--- config.mk ---
export PLATFORM = asap7
export DESIGN_NAME = dmem_access_unit
export DESIGN_NICKNAME = d
export VERILOG_FILES = /design/src/rtl/mips_pkg.sv /design/src/rtl/dmem_lane_align.sv /design/src/rtl/dmem_access_unit.sv
export SDC_FILE = /design/constraint.sdc
export NUM_CORES = 1
export LEC_CHECK = 0
export CAP_MARGIN = 20
export CORE_AREA = 1 1 16.6 15.2
export CORNER = TC
export DETAILED_ROUTE_END_ITERATION = 7
export DIE_AREA = 0 0 17.6 16.2
export DONT_BUFFER_PORTS = 1
export GPL_TIMING_DRIVEN = 1
export PLACE_DENSITY = 0.67
export REMOVE_ABC_BUFFERS = 1
export SKIP_CTS_REPAIR_TIMING = 1
export SLEW_MARGIN = 20
export SYNTH_ARGS = -nofsm -noshare
export SYNTH_HDL_FRONTEND = slang
export SYNTH_SLANG_ARGS = --single-unit
--- constraint.sdc ---
# times in ps, capacitances in fF
create_clock -name clock -period 524 [get_ports clock]
set_input_delay 26.2 -clock clock [delete_from_list [all_inputs] [get_ports clock]]
set_output_delay 26.2 -clock clock [all_outputs]
set_load 1 [all_outputs]
--- src/rtl/mips_pkg.sv ---
// Shared MIPS load/store opcodes, FSM state type and access-size decode
// for the data-memory access unit.
package mips_pkg;

    localparam logic [5:0] LB  = 6'h20;
    localparam logic [5:0] LH  = 6'h21;
    localparam logic [5:0] LW  = 6'h23;
    localparam logic [5:0] LBU = 6'h24;
    localparam logic [5:0] LHU = 6'h25;
    localparam logic [5:0] SB  = 6'h28;
    localparam logic [5:0] SH  = 6'h29;
    localparam logic [5:0] SW  = 6'h2B;

    typedef enum logic [1:0] {
        IDLE   = 2'd0,
        ACCESS = 2'd1,
        WRITE  = 2'd2
    } state_t;

    typedef enum logic [1:0] {
        SZ_B = 2'd0,
        SZ_H = 2'd1,
        SZ_W = 2'd2
    } size_t;

    typedef struct packed {
        logic  valid;
        logic  is_store;
        size_t size;
        logic  sign_ext;
    } op_dec_t;

    function automatic op_dec_t decode_op(input logic [5:0] op);
        op_dec_t d;
        d = '{valid: 1'b0, is_store: 1'b0, size: SZ_W, sign_ext: 1'b0};
        case (op)
            LB:  d = '{valid: 1'b1, is_store: 1'b0, size: SZ_B, sign_ext: 1'b1};
            LH:  d = '{valid: 1'b1, is_store: 1'b0, size: SZ_H, sign_ext: 1'b1};
            LW:  d = '{valid: 1'b1, is_store: 1'b0, size: SZ_W, sign_ext: 1'b0};
            LBU: d = '{valid: 1'b1, is_store: 1'b0, size: SZ_B, sign_ext: 1'b0};
            LHU: d = '{valid: 1'b1, is_store: 1'b0, size: SZ_H, sign_ext: 1'b0};
            SB:  d = '{valid: 1'b1, is_store: 1'b1, size: SZ_B, sign_ext: 1'b0};
            SH:  d = '{valid: 1'b1, is_store: 1'b1, size: SZ_H, sign_ext: 1'b0};
            SW:  d = '{valid: 1'b1, is_store: 1'b1, size: SZ_W, sign_ext: 1'b0};
            default: ;
        endcase
        return d;
    endfunction

endpackage

--- src/rtl/dmem_lane_align.sv ---
// Combinational byte/halfword lane logic: load extract/extend and
// store merge into a full memory word.
module dmem_lane_align
    import mips_pkg::*;
#(
    parameter int BIG_ENDIAN = 1
) (
    input  logic [31:0] word,
    input  logic [1:0]  offset,
    input  size_t       size,
    input  logic        sign_ext,
    input  logic [31:0] wdata,
    output logic [31:0] load_data,
    output logic [31:0] merged
);

    logic [1:0]  lane;
    logic [4:0]  shift;
    logic [31:0] shifted;
    logic [31:0] mask;

    always_comb begin
        lane      = '0;
        mask      = '1;
        load_data = word;
        // Lane index counts bytes up from bit 0; big-endian mirrors the offset.
        case (size)
            SZ_B: begin
                lane = (BIG_ENDIAN != 0) ? ~offset : offset;
                mask = 32'h0000_00FF;
            end
            SZ_H: begin
                lane = (BIG_ENDIAN != 0) ? {~offset[1], 1'b0} : {offset[1], 1'b0};
                mask = 32'h0000_FFFF;
            end
            default: ;
        endcase
        shift   = {lane, 3'b000};
        shifted = word >> shift;
        case (size)
            SZ_B:    load_data = {{24{sign_ext & shifted[7]}}, shifted[7:0]};
            SZ_H:    load_data = {{16{sign_ext & shifted[15]}}, shifted[15:0]};
            default: load_data = word;
        endcase
        merged = (word & ~(mask << shift)) | ((wdata & mask) << shift);
    end

endmodule

--- src/rtl/dmem_access_unit.sv ---
// MEM-stage load/store initiator for a word-only data memory port.
// Optional access trace: define DMEM_ACCESS_TRACE_EN.
module dmem_access_unit
    import mips_pkg::*;
#(
    parameter int         BIG_ENDIAN = 1,
    parameter logic [5:0] NOP_OP     = 6'h00
) (
    input  logic        clock,
    input  logic        reset,
    input  logic        req_valid,
    output logic        req_ready,
    input  logic [5:0]  req_op,
    input  logic [31:0] req_addr,
    input  logic [31:0] req_wdata,
    output logic        resp_valid,
    output logic        resp_fault,
    output logic [31:0] resp_rdata,
    output logic [5:0]  mem_op,
    output logic [31:0] mem_address,
    output logic [31:0] mem_writevalue,
    input  logic [31:0] mem_readvalue
);

    state_t      state, state_n;
    logic [5:0]  op_q;
    logic [31:0] addr_q, wdata_q, merged_q;
    op_dec_t     req_dec, cur_dec;
    logic        misaligned;
    logic [31:0] load_data, merged;

    assign req_dec   = decode_op(req_op);
    assign cur_dec   = decode_op(op_q);
    assign req_ready = (state == IDLE);
    assign misaligned = ((cur_dec.size == SZ_H) && addr_q[0]) ||
                        ((cur_dec.size == SZ_W) && (addr_q[1:0] != 2'b00));

    dmem_lane_align #(.BIG_ENDIAN(BIG_ENDIAN)) u_align (
        .word      (mem_readvalue),
        .offset    (addr_q[1:0]),
        .size      (cur_dec.size),
        .sign_ext  (cur_dec.sign_ext),
        .wdata     (wdata_q),
        .load_data (load_data),
        .merged    (merged)
    );

    always_ff @(posedge clock or posedge reset) begin
        if (reset) begin
            state      <= IDLE;
            op_q       <= '0;
            addr_q     <= '0;
            wdata_q    <= '0;
            merged_q   <= '0;
            resp_valid <= 1'b0;
            resp_fault <= 1'b0;
            resp_rdata <= '0;
        end else begin
            state      <= state_n;
            resp_valid <= 1'b0;
            resp_fault <= 1'b0;
            resp_rdata <= '0;
            case (state)
                IDLE: begin
                    if (req_valid && req_dec.valid) begin
                        op_q    <= req_op;
                        addr_q  <= req_addr;
                        wdata_q <= req_wdata;
                    end
                end
                ACCESS: begin
                    if (misaligned) begin
                        resp_valid <= 1'b1;
                        resp_fault <= 1'b1;
                    end else if (!cur_dec.is_store) begin
                        resp_valid <= 1'b1;
                        resp_rdata <= load_data;
                    end else if (cur_dec.size == SZ_W) begin
                        resp_valid <= 1'b1;
                    end else begin
                        merged_q <= merged;
                    end
                end
                WRITE: resp_valid <= 1'b1;
                default: ;
            endcase
        end
    end

    always_comb begin
        state_n        = state;
        mem_op         = NOP_OP;
        mem_address    = '0;
        mem_writevalue = '0;
        case (state)
            IDLE: begin
                if (req_valid && req_dec.valid)
                    state_n = ACCESS;
            end
            ACCESS: begin
                mem_address = {addr_q[31:2], 2'b00};
                state_n     = IDLE;
                if (!misaligned) begin
                    if (!cur_dec.is_store) begin
                        mem_op = LW;
                    end else if (cur_dec.size == SZ_W) begin
                        mem_op         = SW;
                        mem_writevalue = wdata_q;
                    end else begin
                        state_n = WRITE;
                    end
                end
            end
            WRITE: begin
                mem_address    = {addr_q[31:2], 2'b00};
                mem_op         = SW;
                mem_writevalue = merged_q;
                state_n        = IDLE;
            end
            default: state_n = IDLE;
        endcase
    end

`ifdef DMEM_ACCESS_TRACE_EN
    always_ff @(posedge clock) begin
        if (!reset) begin
            if (mem_op == LW)
                $display("dmem: word %0h LW read %08h", mem_address >> 2, mem_readvalue);
            else if (mem_op == SW)
                $display("dmem: word %0h SW write %08h", mem_address >> 2, mem_writevalue);
            if (state == ACCESS && misaligned)
                $display("dmem: misaligned access at %08h", addr_q);
        end
    end
`endif

endmodule

==> results of run 1 <==
==> layer usage <==
layer	up-vias	share of wire	GRT usage
M5	2	0.074	0.0672
M7	-	0	0
M3	684	0.46	0.176
M1	2936	-	-
M2	4424	0.34	0.243
M4	160	0.13	0.0407
M6	0	0	0
==> power by group through the flow <==
stage               sequential, uW  clock, uW  combinational (uW)
finish                         377        303                 247
global route                   380        315                 259
CTS                            376        306                 185
detailed placement             382          0                 184
global placement               383          0                 182
floorplan                      374          0                 166
==> Yosys cell counts, types with 2 or more instances <==
cell type / number / area, um^2
DFFASRHQNx1_ASAP7_75t_R: 138 / 52.3
OA21x2_ASAP7_75t_R: 119 / 12.1
INVx1_ASAP7_75t_R: 87 / 3.81
AND2x2_ASAP7_75t_R: 66 / 5.77
NAND2x1_ASAP7_75t_R: 61 / 5.34
BUFx2_ASAP7_75t_R: 48 / 3.50
NOR2x1_ASAP7_75t_R: 32 / 2.80
OAI22x1_ASAP7_75t_R: 32 / 4.67
AO21x1_ASAP7_75t_R: 31 / 2.71
AO221x1_ASAP7_75t_R: 25 / 3.65
OR2x2_ASAP7_75t_R: 21 / 1.84
OA211x2_ASAP7_75t_R: 15 / 1.75
AND4x1_ASAP7_75t_R: 10 / 1.02
OR3x1_ASAP7_75t_R: 9 / 0.787
AOI21x1_ASAP7_75t_R: 8 / 0.933
BUFx6f_ASAP7_75t_R: 7 / 1.02
AND3x1_ASAP7_75t_R: 5 / 0.437
OAI21x1_ASAP7_75t_R: 4 / 0.467
OR4x1_ASAP7_75t_R: 4 / 0.408
AND5x1_ASAP7_75t_R: 2 / 0.233
AO22x1_ASAP7_75t_R: 2 / 0.262
BUFx3_ASAP7_75t_R: 2 / 0.175
==> per-stage QoR <==
stage,hold WS [ps],total power [uW],instance area (um^2),std cells
floorplan,36.9,541,108,819
global placement,37.0,564,112,931
detailed placement,37.1,566,112,931
CTS,-55.3,867,118,963
global route,-38.7,954,134,1162
finish,-34.4,927,134,1162
==> area by class of cell <==
class,instances,share of cell area
clock inverter,15,0.0201
sequential,138,0.391
multi-input combinational,452,0.346
tap,104,0.0226
tie,142,0.0464
clock buffer,17,0.0251
timing repair buffer,206,0.120
inverter,88,0.0292
==> placed cells by master, fill, tap and decap left out <==
master                      n
AO22x1_ASAP7_75t_R          2
OAI21x1_ASAP7_75t_R         4
AND2x4_ASAP7_75t_R          1
BUFx4_ASAP7_75t_R           1
NAND3x2_ASAP7_75t_R         2
AO21x1_ASAP7_75t_R         31
BUFx10_ASAP7_75t_R         17
AO22x2_ASAP7_75t_R          1
INVx5_ASAP7_75t_R           2
OR2x2_ASAP7_75t_R          21
BUFx2_ASAP7_75t_R         196
AND3x1_ASAP7_75t_R          5
DFFASRHQNx1_ASAP7_75t_R   138
INVx6_ASAP7_75t_R           4
TIELOx1_ASAP7_75t_R         4
INVx2_ASAP7_75t_R           1
BUFx24_ASAP7_75t_R          2
AOI22x1_ASAP7_75t_R         1
OR3x1_ASAP7_75t_R           9
INVx4_ASAP7_75t_R           4
AO221x1_ASAP7_75t_R        25
AOI21x1_ASAP7_75t_R         8
TIEHIx1_ASAP7_75t_R       138
CKINVDCx6p67_ASAP7_75t_R    3
NOR2x1_ASAP7_75t_R         32
INVx3_ASAP7_75t_R           1
AND5x1_ASAP7_75t_R          2
NAND2x2_ASAP7_75t_R         1
OA21x2_ASAP7_75t_R        119
CKINVDCx5p33_ASAP7_75t_R    2
AND2x2_ASAP7_75t_R         66
AND4x1_ASAP7_75t_R         10
BUFx3_ASAP7_75t_R           6
BUFx6f_ASAP7_75t_R          1
INVx1_ASAP7_75t_R          86
OR4x1_ASAP7_75t_R           4
OAI22x1_ASAP7_75t_R        32
NAND2x1_ASAP7_75t_R        61
OA211x2_ASAP7_75t_R        15
==> registers in the layout (all words and copies together) (netlist names) <==
register	cells
op_q	6
state	2
resp_rdata	32
merged_q	32
wdata_q	32
resp_valid	1
addr_q	32
resp_fault	1
==> cell families after synthesis <==
logic type,count (synthesis),share of synthesized area
AO/OA/AOI/OAI,238,0.251
buffers and inverters,146,0.0810
flip-flops,138,0.488
other,2,0.000816
AND/OR/NAND/NOR,213,0.179
==> path summary, 6_finish.rpt <==
check	slack, ps	cells after the start	to	startpoint
setup / recovery	38	6	mem_writevalue[7]	op_q[1]$_DFFE_PP0P_
hold / removal	-34	2	resp_rdata[15]$_DFF_PP0_	mem_readvalue[15]
setup reg to reg	74	7	merged_q[10]$_DFFE_PP0P_	op_q[5]$_DFFE_PP0P_
hold reg to reg	62	1	merged_q[0]$_DFFE_PP0P_	merged_q[0]$_DFFE_PP0P_
max in group asynchronous	425	5	addr_q[14]$_DFFE_PP0P_	reset
min in group asynchronous	6	5	wdata_q[29]$_DFFE_PP0P_	reset
==> critical path, cell delays in order (launching register included) <==
cell                     delay, ps
DFFASRHQNx1_ASAP7_75t_R         88
OAI21x1_ASAP7_75t_R             35
OR3x1_ASAP7_75t_R               75
AOI22x1_ASAP7_75t_R             44
AND2x2_ASAP7_75t_R              44
NAND3x2_ASAP7_75t_R             36
OAI22x1_ASAP7_75t_R             34
==> results.txt, run 1 <==
- Outcome: finished, violations left
- Failing checks: negative hold slack
- Of all nets on the critical path, the largest fanout is 18.
- Detailed-routed wire length on M4: 339 um
- Worst setup path class: reg -> out
- Area of the mapped netlist: between 100 and 150 um^2
* Number of design rule violations left after detail routing: 0
- TritonCTS created 17 clock buffers.
- The tree is rooted in a BUFx4_ASAP7_75t_R.
- Once detail routing completed, the nets flagged for antenna violations numbered 0.
- Worst endpoint required time: ~500 ps
* TritonCTS clock tree: built
* Die span in x: 17.6 um
- Final hold analysis gives a worst-case slack of -34.4 ps.
- Floorplan Core Area: 218 um^2
* DP HPWL: approximately 1800 um
- Main synth FF type: DFFASRHQNx1_ASAP7_75t_R
- At the worst endpoint, the arrival time is 460 ps.
- Setup repair after global routing left no endpoint under its margin.
* Core utilization of the finished layout: 0.613
- Number of instances in the synthesized netlist: about 740
- The clock drives 138 sinks.
* Sequential-to-total area share from yosys stat: 0.488
- In the global route stage, overall resource usage came out at 0.105.
- Summed over all failing endpoints, the final setup total negative slack is 0 ps.
- The die covers 285 um^2.
- Using the TritonRoute via totals, the vias-per-cell ratio works out to 7.06.
- Fraction of layout instances using a drive strength above 1: 0.440
- The final route contains 8206 vias.
- PnR worst setup slack: 37.7 ps
- Portion of the clock cycle consumed by the worst path in the final layout: 0.928
* IO Pins: 210
- In this run the vertical extent of the chip is 16.2 um.
* Ys Warns: 1
- Final net count: 1150
* Worst Max-Slew Pin Slew: 257 ps
* VDD IR max: 2.26 mV
* Layout Skew: 5.62 ps
- STA classifies the critical path startpoint as a flip-flop.
- Setup slack at placement: approximately 100 ps
- The initialized floorplan defines 52 standard-cell rows.
* Total count of max-transition violations in the final report: 0
* M2 wire length: 909 um
- In the synthesized netlist the async set-or-reset flop fraction comes to 1.00.
- For this run, the detailed router's first-pass iteration total came to 6.
- Setup violations remaining at the end of the flow were counted as 0.
- Area grow syn2layout: 25.0%
* Filler Cells Inserted: 1192
* Leak: 0.101 uW
- Number of buffer cells added on primary ports: 0
* Area used by multi-input combinational logic: approximately 46 um^2
* Vias in the first global route: 6753
- For this block, the routed nets add up to 2680 um of wire.
* Endpoint class of the critical path: primary output
- Remaining global-route overflow: 0
- Total net switching power: 316 uW
- Starting DRT DRC Count: 215
* Slew Limit Headroom: 0.196
- The longest clock path from root to sink contains 2 buffers.
- Initial Util: 0.491
- Fmax achieved: between 2 and 2.5 GHz
- In this run the worst hold path is classified as in -> reg.
- Mean instance size in the synthesized netlist: 0.145 um^2
* Post-synthesis sequential element count: 138
* Final number of hold-violating endpoints: 91
- Of the total power, the clock network draws 0.327.
* Number of distinct library cells after synthesis: 31
* Sequential cell fraction of total power: 0.406
* H-tree lvl count: 4
- Total area of sequential cells: 52.3 um^2
- Net switching fraction of the power: 0.341
* Power per cell area: 6920 nW/um^2
* Max Cap Violations: 0
* Total inserted antenna cells: 0
- Clock transition time at the flip-flop clock pins of the worst setup and hold paths: 17 ps
* Maximum number of pins on one net before global-route repair: 119
- Amount of wire on M3 after detailed routing: 1240 um
* Detail-routed net length per standard cell: 2.31 um
- The clock reaches the later pin of the worst-skew pair after 86 ps.
- Of the total power, combinational logic draws 0.267.
- Final critical-path required period: around 500 ps
- Cell-internal power: 611 uW
- Global-route wire length before repair: 3700 um
* Placer Congestion: between 0.5 and 0.6
(Power assumes the default switching activity.)
==> inputs of run 2 (changes only) <==
CORE_AREA = 1 1 19.6 18   (was 1 1 16.6 15.2)
DIE_AREA = 0 0 20.6 19   (was 0 0 17.6 16.2)
PLACE_DENSITY = not set   (was 0.67)
==> results.txt, run 2 (synthesis gave the netlist of run 1 again) <==
- Worst setup path class: reg -> out
* Commonest cells after routing, fill and taps aside: BUFx2_ASAP7_75t_R (200), DFFASRHQNx1_ASAP7_75t_R (138), TIEHIx1_ASAP7_75t_R (138), OA21x2_ASAP7_75t_R (119), INVx1_ASAP7_75t_R (86)
- Final hold slack: -36.9 ps (-2.51 ps)
- The clock sink total came to 138 (unchanged).
* CP Max Fanout: 33 (+15)
* Launching element type of the critical path: flip-flop
- The number of nets at the end of the flow is 1158 (+0.70%).
- The global-route congestion overflow total came to 0 (unchanged).
- The critical path data required time came to 498 ps (about the same).
- The min-delay analysis places its worst path in the category in -> reg.
- Power per cell area: 7090 nW/um^2 (+2.5%)
* Area of the die: 391 um^2 (+37%)
* Total Wirelength: 2920 um (+8.9%)
* PnR worst setup slack: 54.2 ps (+16.4 ps)
- Startpoint of the lowest-slack register-to-register path: op_q[1]$_DFFE_PP0P_
* Vias in the first global route: 6585 (-2.5%)
- Final number of hold-violating endpoints: 97 (+6.6%)
* Outcome: finished, violations left
- The count of final setup violators was 0 (unchanged).
- TritonCTS clock tree: built
- The I/O pin count is 210 (unchanged).
- The maximum VDD drop was 2.49 mV (+10%).
- Amount of wire on M3 after detailed routing: 1370 um (+11%)
- Setup slack at placement: 105 ps (+3.50 ps)
* GR Util All Layers: 0.0850 (-0.0196)
- The number of non-filler instances in the completed layout came to 1190 (+2.4%).
* RSZ-0062 raised after global routing: false
- The initial DRC count came to 219 (+1.9%).
- Worst Max-Slew Pin Slew: 216 ps (-41.5 ps)
* Placer Congestion: 0.551 (-2.7%)
- CTS root buffer: BUFx4_ASAP7_75t_R
- Maximum buffer depth of the clock tree: 2 (unchanged)
- The core area was 310 um^2 (+42%).
- The number of input and output port buffers inserted was 0 (unchanged).
- Post-Place Cells: 952 (+2.3%)
- Crit-path max cell delay: 110 ps (+21 ps)
- The max-slew violation total from the final report is 0 (unchanged).
- The data arrival time of the critical path came to 444 ps (-16 ps).
* Slew Limit Headroom: 0.325 (+0.130)
- Core utilization of the finished layout: 0.434 (-0.180)
* Portion of the clock cycle consumed by the worst path in the final layout: 0.897 (-0.0314)
* Cell Chain, Critical Path: INVx1 > AOI22x1 > AND2x2 > NAND3x2 > OAI22x1
- The initial cell density of the core is 0.346 (-0.145).
- Setup crit start: addr_q[0]$_DFFE_PP0P_
- The clock latency at the later pin of the worst-skew pair came to 87 ps (about the same).
* Global-route wire length before repair: 4050 um (+9.4%)
* Crit-path slowest cell: DFFASRHQNx1_ASAP7_75t_R
* Number of design rule violations left after detail routing: 0 (unchanged)
- The checks that failed: negative hold slack.
- The detail-routed net length per standard cell came to 2.45 um (+6.3%).
- The vias after detailed routing came to 8262 (+0.68%).
- DP HPWL: 1950 um (+8.6%)
- In this run the most critical hold path is launched from mem_readvalue[1].
* Area grow syn2layout: 25.5%
- The buffering stage count on the worst path with inverters included was 1 (+1).
- Max Cap Violations: 0 (unchanged)
- Inserted Clock Buffers: 17 (unchanged)
* Detailed-routed wire length on M4: 247 um (-27%)
- Clock transition time at the flip-flop clock pins of the worst setup and hold paths: 18 ps (about the same)
- The routed via count divided by cell count was 6.94 (-1.7%).
* Maximum number of pins on one net before global-route repair: 119 (unchanged)
- Sum of negative setup slack: 0 ps (unchanged)
- The number of detailed-route iterations in the first pass was 4 (-2).
- Std-Cell Rows: 62 (+19%)
- The depth of the CTS H-tree came to 4 (unchanged).
* Die Span Y: 19 um (+17%)
- The detailed-routing wirelength on M2 came to 1110 um (+22%).
- Most common cell after layout, fill and taps aside: BUFx2_ASAP7_75t_R
- The setup skew after layout is 6.36 ps (+0.742 ps).
- The total leakage power was 0.102 uW (+1.5%).
- The maximum clock frequency came to 2.13 GHz (+3.5%).
- Antenna violation net count after detailed routing: 0 (unchanged)
- The clock period minus worst slack was 470 ps (-16.4 ps).
* Cell class contributing the biggest share of worst-path delay: simple AND/OR/NAND/NOR gates
* Die span in x: 20.6 um (+17%)
* Endpoint class of the critical path: primary output
- Fraction of layout instances using a drive strength above 1: 0.445 (+0.00420)
* Total inserted antenna cells: 0 (unchanged)
-- run 2: path summary, 6_finish.rpt --
path / depth (start not counted) / slack, ps / endpoint
worst max-delay path: 5 / 54 / mem_writevalue[29]
worst min-delay path: 3 / -37 / merged_q[1]$_DFFE_PP0P_
worst max register to register: 7 / 81 / merged_q[0]$_DFFE_PP0P_
worst min register to register: 1 / 62 / merged_q[2]$_DFFE_PP0P_
max in group asynchronous: 7 / 354 / merged_q[10]$_DFFE_PP0P_
min in group asynchronous: 5 / 15 / addr_q[22]$_DFFE_PP0P_
-- run 2: layout make-up --
type	instances	area (um^2)
clock buffers	23	4.56
clock inverters	9	1.09
fillers	1638	176
inverters	88	3.91
multi-input cells	451	46.1
flip-flops and latches	138	52.3
well taps	124	3.62
tie cells	142	6.21
repair buffers	215	16.7
-- run 2: routing by layer --
metal	track usage	vias up	share of wire
M7	0	-	0
M1	-	2951	-
M6	0	0	0
M2	0.192	4593	0.38
M4	0.0306	168	0.085
M3	0.152	550	0.47
M5	0.0491	0	0.066
-- run 2: per-stage QoR --
step	total power (uW)	area [um^2]
floorplan	541	108
global placement	571	113
detailed placement	571	113
CTS	898	119
global route	982	134
finish	954	134
-- run 2: report_power, final --
group | total (uW) | internal [uW] | switching (uW)
combinational | 251 | 138 | 112
sequential | 377 | 322 | 54.4
clock | 326 | 189 | 137
-- run 2: worst min-delay path, stage by stage --
cell and delay, ps:
NAND2x1_ASAP7_75t_R 8, OA211x2_ASAP7_75t_R 23, AOI21x1_ASAP7_75t_R 8
==> inputs of run 3 (changes only) <==
ABC_AREA = 1   (was not set)
CELL_PAD_IN_SITES_DETAIL_PLACEMENT = 1   (was not set)
CELL_PAD_IN_SITES_GLOBAL_PLACEMENT = 1   (was not set)
CORE_AREA = 1 1 20.4 18.7   (was 1 1 19.6 18)
DIE_AREA = 0 0 21.4 19.7   (was 0 0 20.6 19)
PLACE_DENSITY_LB_ADDON = 0.1   (was not set)
==> results.txt, run 3 <==
- The number of different library cells in the post-synthesis netlist came to 28 (-9.7%).
- Power per cell area: 7350 nW/um^2 (+3.6%)
- Failing checks: negative hold slack
- PnR worst setup slack: 30.3 ps (-23.9 ps)
* Commonest cells after routing, fill and taps aside: BUFx2_ASAP7_75t_R (228), DFFASRHQNx1_ASAP7_75t_R (138), TIEHIx1_ASAP7_75t_R (138), INVx1_ASAP7_75t_R (103), NAND2x1_ASAP7_75t_R (101)
- The remaining antenna violation count came to 0 (unchanged).
* Clock transition time at the flip-flop clock pins of the worst setup and hold paths: 16 ps (-2 ps)
- The most used flip-flop cell after synthesis is DFFASRHQNx1_ASAP7_75t_R.
* CP Max Fanout: 18 (-45%)
* Starting DRT DRC Count: 173 (-21%)
* Final net count: 1322 (+14%)
* Launching element type of the critical path: flip-flop
- The number of failing hold endpoints at the final stage was 84 (-13%).
* Crit-path max cell delay: 83 ps (-27 ps)
- Core utilization of the finished layout: 0.429 (-0.00434)
- The largest individual stage delay along the critical path comes from the cell OAI21x1_ASAP7_75t_R.
- R2r worst-path depth: 9 (+2)
* Final hold slack: -44.2 ps (-7.27 ps)
- The die extent in y was 19.7 um (+3.7%).
- The internal power summed over all cells is 657 uW (+1.1%).
* Final count of negative-setup-slack endpoints: 0 (unchanged)
- Post-place instance area: 124 um^2 (+9.4%)
* Post-synthesis sequential element count: 138 (unchanged)
* RSZ-0062 raised after global routing: false
- The post-placement cell count was 1099 (+15%).
- The final antenna diode count was 0 (unchanged).
* VDD IR max: 2.16 mV (-13%)
- CP Data Arrival Time: 571 ps (+127 ps)
- The sequential element share of the synthesized area is 0.447 (-0.0412).
* Leak: 0.106 uW (+3.2%)
- Remaining global-route overflow: 0 (unchanged)
- The slew at the pin closest to its max-slew limit was 205 ps (-11.1 ps).
- The area share of the largest cell type after synthesis was 0.447 (-0.0412).
- The final cell area excluding filler cells is 146 um^2 (+8.3%).
* Total Wirelength: 3370 um (+15%)
* Number of cells on the critical path: 9 (+4)
- The vias after detailed routing is 8992 (+8.8%).
* Total net switching power: 413 uW (+36%)
- The max-capacitance violation count is 0 (unchanged).
* Fmax achieved: 2.03 GHz (-4.8%)
- Most frequent cells after synthesis: DFFASRHQNx1_ASAP7_75t_R (138), INVx1_ASAP7_75t_R (106), NAND2x1_ASAP7_75t_R (101)
- The clock period minus worst slack was 494 ps (+23.9 ps).
* DP HPWL: 2210 um (+13%)
* Most used standard cell by instance count after synthesis: DFFASRHQNx1_ASAP7_75t_R
* Total count of max-transition violations in the final report: 0 (unchanged)
- The tree is rooted in a BUFx4_ASAP7_75t_R.
- The critical path data required time came to 601 ps (+104 ps).
- Area of the mapped netlist: 117 um^2 (+9.2%)
- The proportion of power drawn by the clock network is 0.280 (-0.062).
- Sum of negative setup slack: 0 ps (unchanged)
- The post-synthesis area per instance came to 0.134 um^2 (-8.0%).
* Number of instances in the synthesized netlist: 875 (+19%)
* Number of design rule violations left after detail routing: 0 (unchanged)
- Crit path to: resp_rdata[22]$_DFF_PP0_
* Cell Chain, Critical Path: NAND3x2 > NOR2x2 > NAND2x2 > NOR2x2 > NAND2x1 > AOI21x1 > OAI21x1 > AOI21x1 > BUFx2
- The cell family contributing the most delay on the critical path is simple AND/OR/NAND/NOR gates.
- Fraction of layout instances using a drive strength above 1: 0.311 (-0.133)
- The global placer's final weighted congestion came to 0.557 (+1.1%).
* Internal reg-to-reg setup slack: 30 ps (-51 ps)
- The initial cell density of the core came to 0.345 (-0.000671).
- TritonCTS clock tree: built
* Post-route non-filler standard cell count: 1360 (+14%)
- The core area is 339 um^2 (+9.4%).
* Clock latency on the worst-skew pair: 86 ps (about the same)
* Class of the worst hold path: in -> reg
- The share of the clock period used by the worst path is 0.942 (+0.0456).
- TritonCTS Sinks: 138 (unchanged)
* Worst setup path class: reg -> reg
* Setup slack at placement: 61.9 ps (-42.8 ps)
- The number of detailed-route iterations in the first pass came to 3 (-1).
* Startpoint of the lowest-slack register-to-register path: op_q[4]$_DFFE_PP0P_
- The cell row count is 65 (+4.8%).
- The depth of the CTS H-tree is 4 (unchanged).
* Maximum buffer depth of the clock tree: 2 (unchanged)
- The number of input and output port buffers inserted was 0 (unchanged).
- Layout Skew: 5.22 ps (-1.15 ps)
- The synthesized design spends more area on one cell type than any other, namely DFFASRHQNx1_ASAP7_75t_R.
- Average vias per placed instance: 6.61 (-4.8%)
- Global-route wire length before repair: 4620 um (+14%)
- The die width is 21.4 um (+3.9%).
* Maximum number of pins on one net before global-route repair: 71 (-40%)
- CP bufs+invs: 1 (unchanged)
- The via count of the first global-routing pass was 7667 (+16%).
- The worst register-to-register path ends at resp_rdata[22]$_DFF_PP0_.
- IO Pins: 210 (unchanged)
- Outcome: finished, violations left
- Slew Limit Headroom: 0.360 (+0.0347)
- Leaving out fill and tap cells, the most frequent cell in the layout is BUFx2_ASAP7_75t_R.
* Setup crit start: op_q[4]$_DFFE_PP0P_
* GR Util All Layers: 0.0914 (+0.00633)
- Relative contribution of combinational cells to total power: 0.386 (+0.123)
* Top cells by area in the synthesized netlist: DFFASRHQNx1_ASAP7_75t_R (45%), AOI21x1_ASAP7_75t_R (9.2%), NAND2x1_ASAP7_75t_R (7.5%)
- Area of the die: 422 um^2 (+7.7%)
- Sequential cell fraction of total power: 0.334 (-0.061)
* Endpoint class of the critical path: flip-flop
* Ys Warns: 1 (unchanged)
- The proportion of synthesized flip-flops having asynchronous set or reset is 1.00 (unchanged).
* Net switching fraction of the power: 0.386 (+0.0677)
- Area grow syn2layout: 24.4%
- The number of buffers created by CTS was 17 (unchanged).
- Detail-routed net length per standard cell: 2.48 um (+0.92%)
-- run 3: cell count changes in the layout (fill, tap and decap cells not counted), sizes merged, moves of 14 or more --
cell | previous run | this run
OAI21 | 4 | 18
AO221 | 25 | 0
NOR2 | 32 | 81
OA21 | 119 | 39
AND3 | 5 | 47
BUF | 238 | 264
OA211 | 15 | 0
NAND2 | 62 | 105
AND2 | 67 | 24
AO21 | 31 | 94
INV | 96 | 123
AOI21 | 8 | 92
OAI22 | 32 | 3
-- run 3: per-layer routing --
| metal | GRT usage | up-vias | share of wire | wire length [um] |
|---|---|---|---|---|
| M3 | 0.175 | 397 | 0.50 | 1690 |
| M5 | 0.0428 | 2 | 0.051 | 171 |
| M7 | 0 | - | 0 | 0 |
| M1 | - | 3354 | - | - |
| M6 | 0 | 0 | 0 | 0 |
| M4 | 0.0330 | 168 | 0.066 | 223 |
| M2 | 0.200 | 5071 | 0.38 | 1280 |
-- run 3: layout make-up --
| class | count | area [um^2] |
|---|---|---|
| multi-input combinational | 562 | 55.0 |
| clock buffer | 19 | 3.75 |
| tie | 142 | 6.21 |
| sequential | 138 | 52.3 |
| fill | 2265 | 194 |
| timing repair buffer | 245 | 18.3 |
| inverter | 111 | 5.00 |
| tap | 130 | 3.79 |
| clock inverter | 13 | 1.33 |
-- run 3: cell families after synthesis --
kind of cell	Yosys count	share of synthesized area
buffers and inverters	173	0.0828
flip-flops	138	0.447
AND/OR/NAND/NOR	295	0.227
AO/OA/AOI/OAI	267	0.242
other	2	0.000747
-- run 3: stage by stage --
stage,power [uW],hold WS (ps)
2_1_floorplan,665,32.9
3_3_place_gp,715,34.1
3_5_place_dp,718,34.4
4_1_cts,1020,-62.4
5_1_grt,1110,-50.4
6_report,1070,-44.2
-- run 3: worst min path at each step --
| stage | cells after the start | from | endpoint | slack [ps] |
|---|---|---|---|---|
| after floorplan | 2 | mem_readvalue[10] | resp_rdata[10]$_DFF_PP0_ | 33 |
| after global placement | 2 | mem_readvalue[12] | resp_rdata[12]$_DFF_PP0_ | 34 |
| after detailed placement | 1 | req_addr[9] | addr_q[9]$_DFFE_PP0P_ | 34 |
| after CTS | 1 | req_addr[4] | addr_q[4]$_DFFE_PP0P_ | -62 |
| after global routing | 2 | req_wdata[14] | wdata_q[14]$_DFFE_PP0P_ | -50 |
| final | 2 | req_wdata[4] | wdata_q[4]$_DFFE_PP0P_ | -44 |
-- run 3: power groups by stage --
stage / combinational (uW) / sequential [uW] / clock, uW
floorplan: 305 / 360 / 0
global placement: 352 / 363 / 0
detailed placement: 354 / 364 / 0
CTS: 355 / 358 / 304
global route: 436 / 361 / 314
finish: 413 / 358 / 300
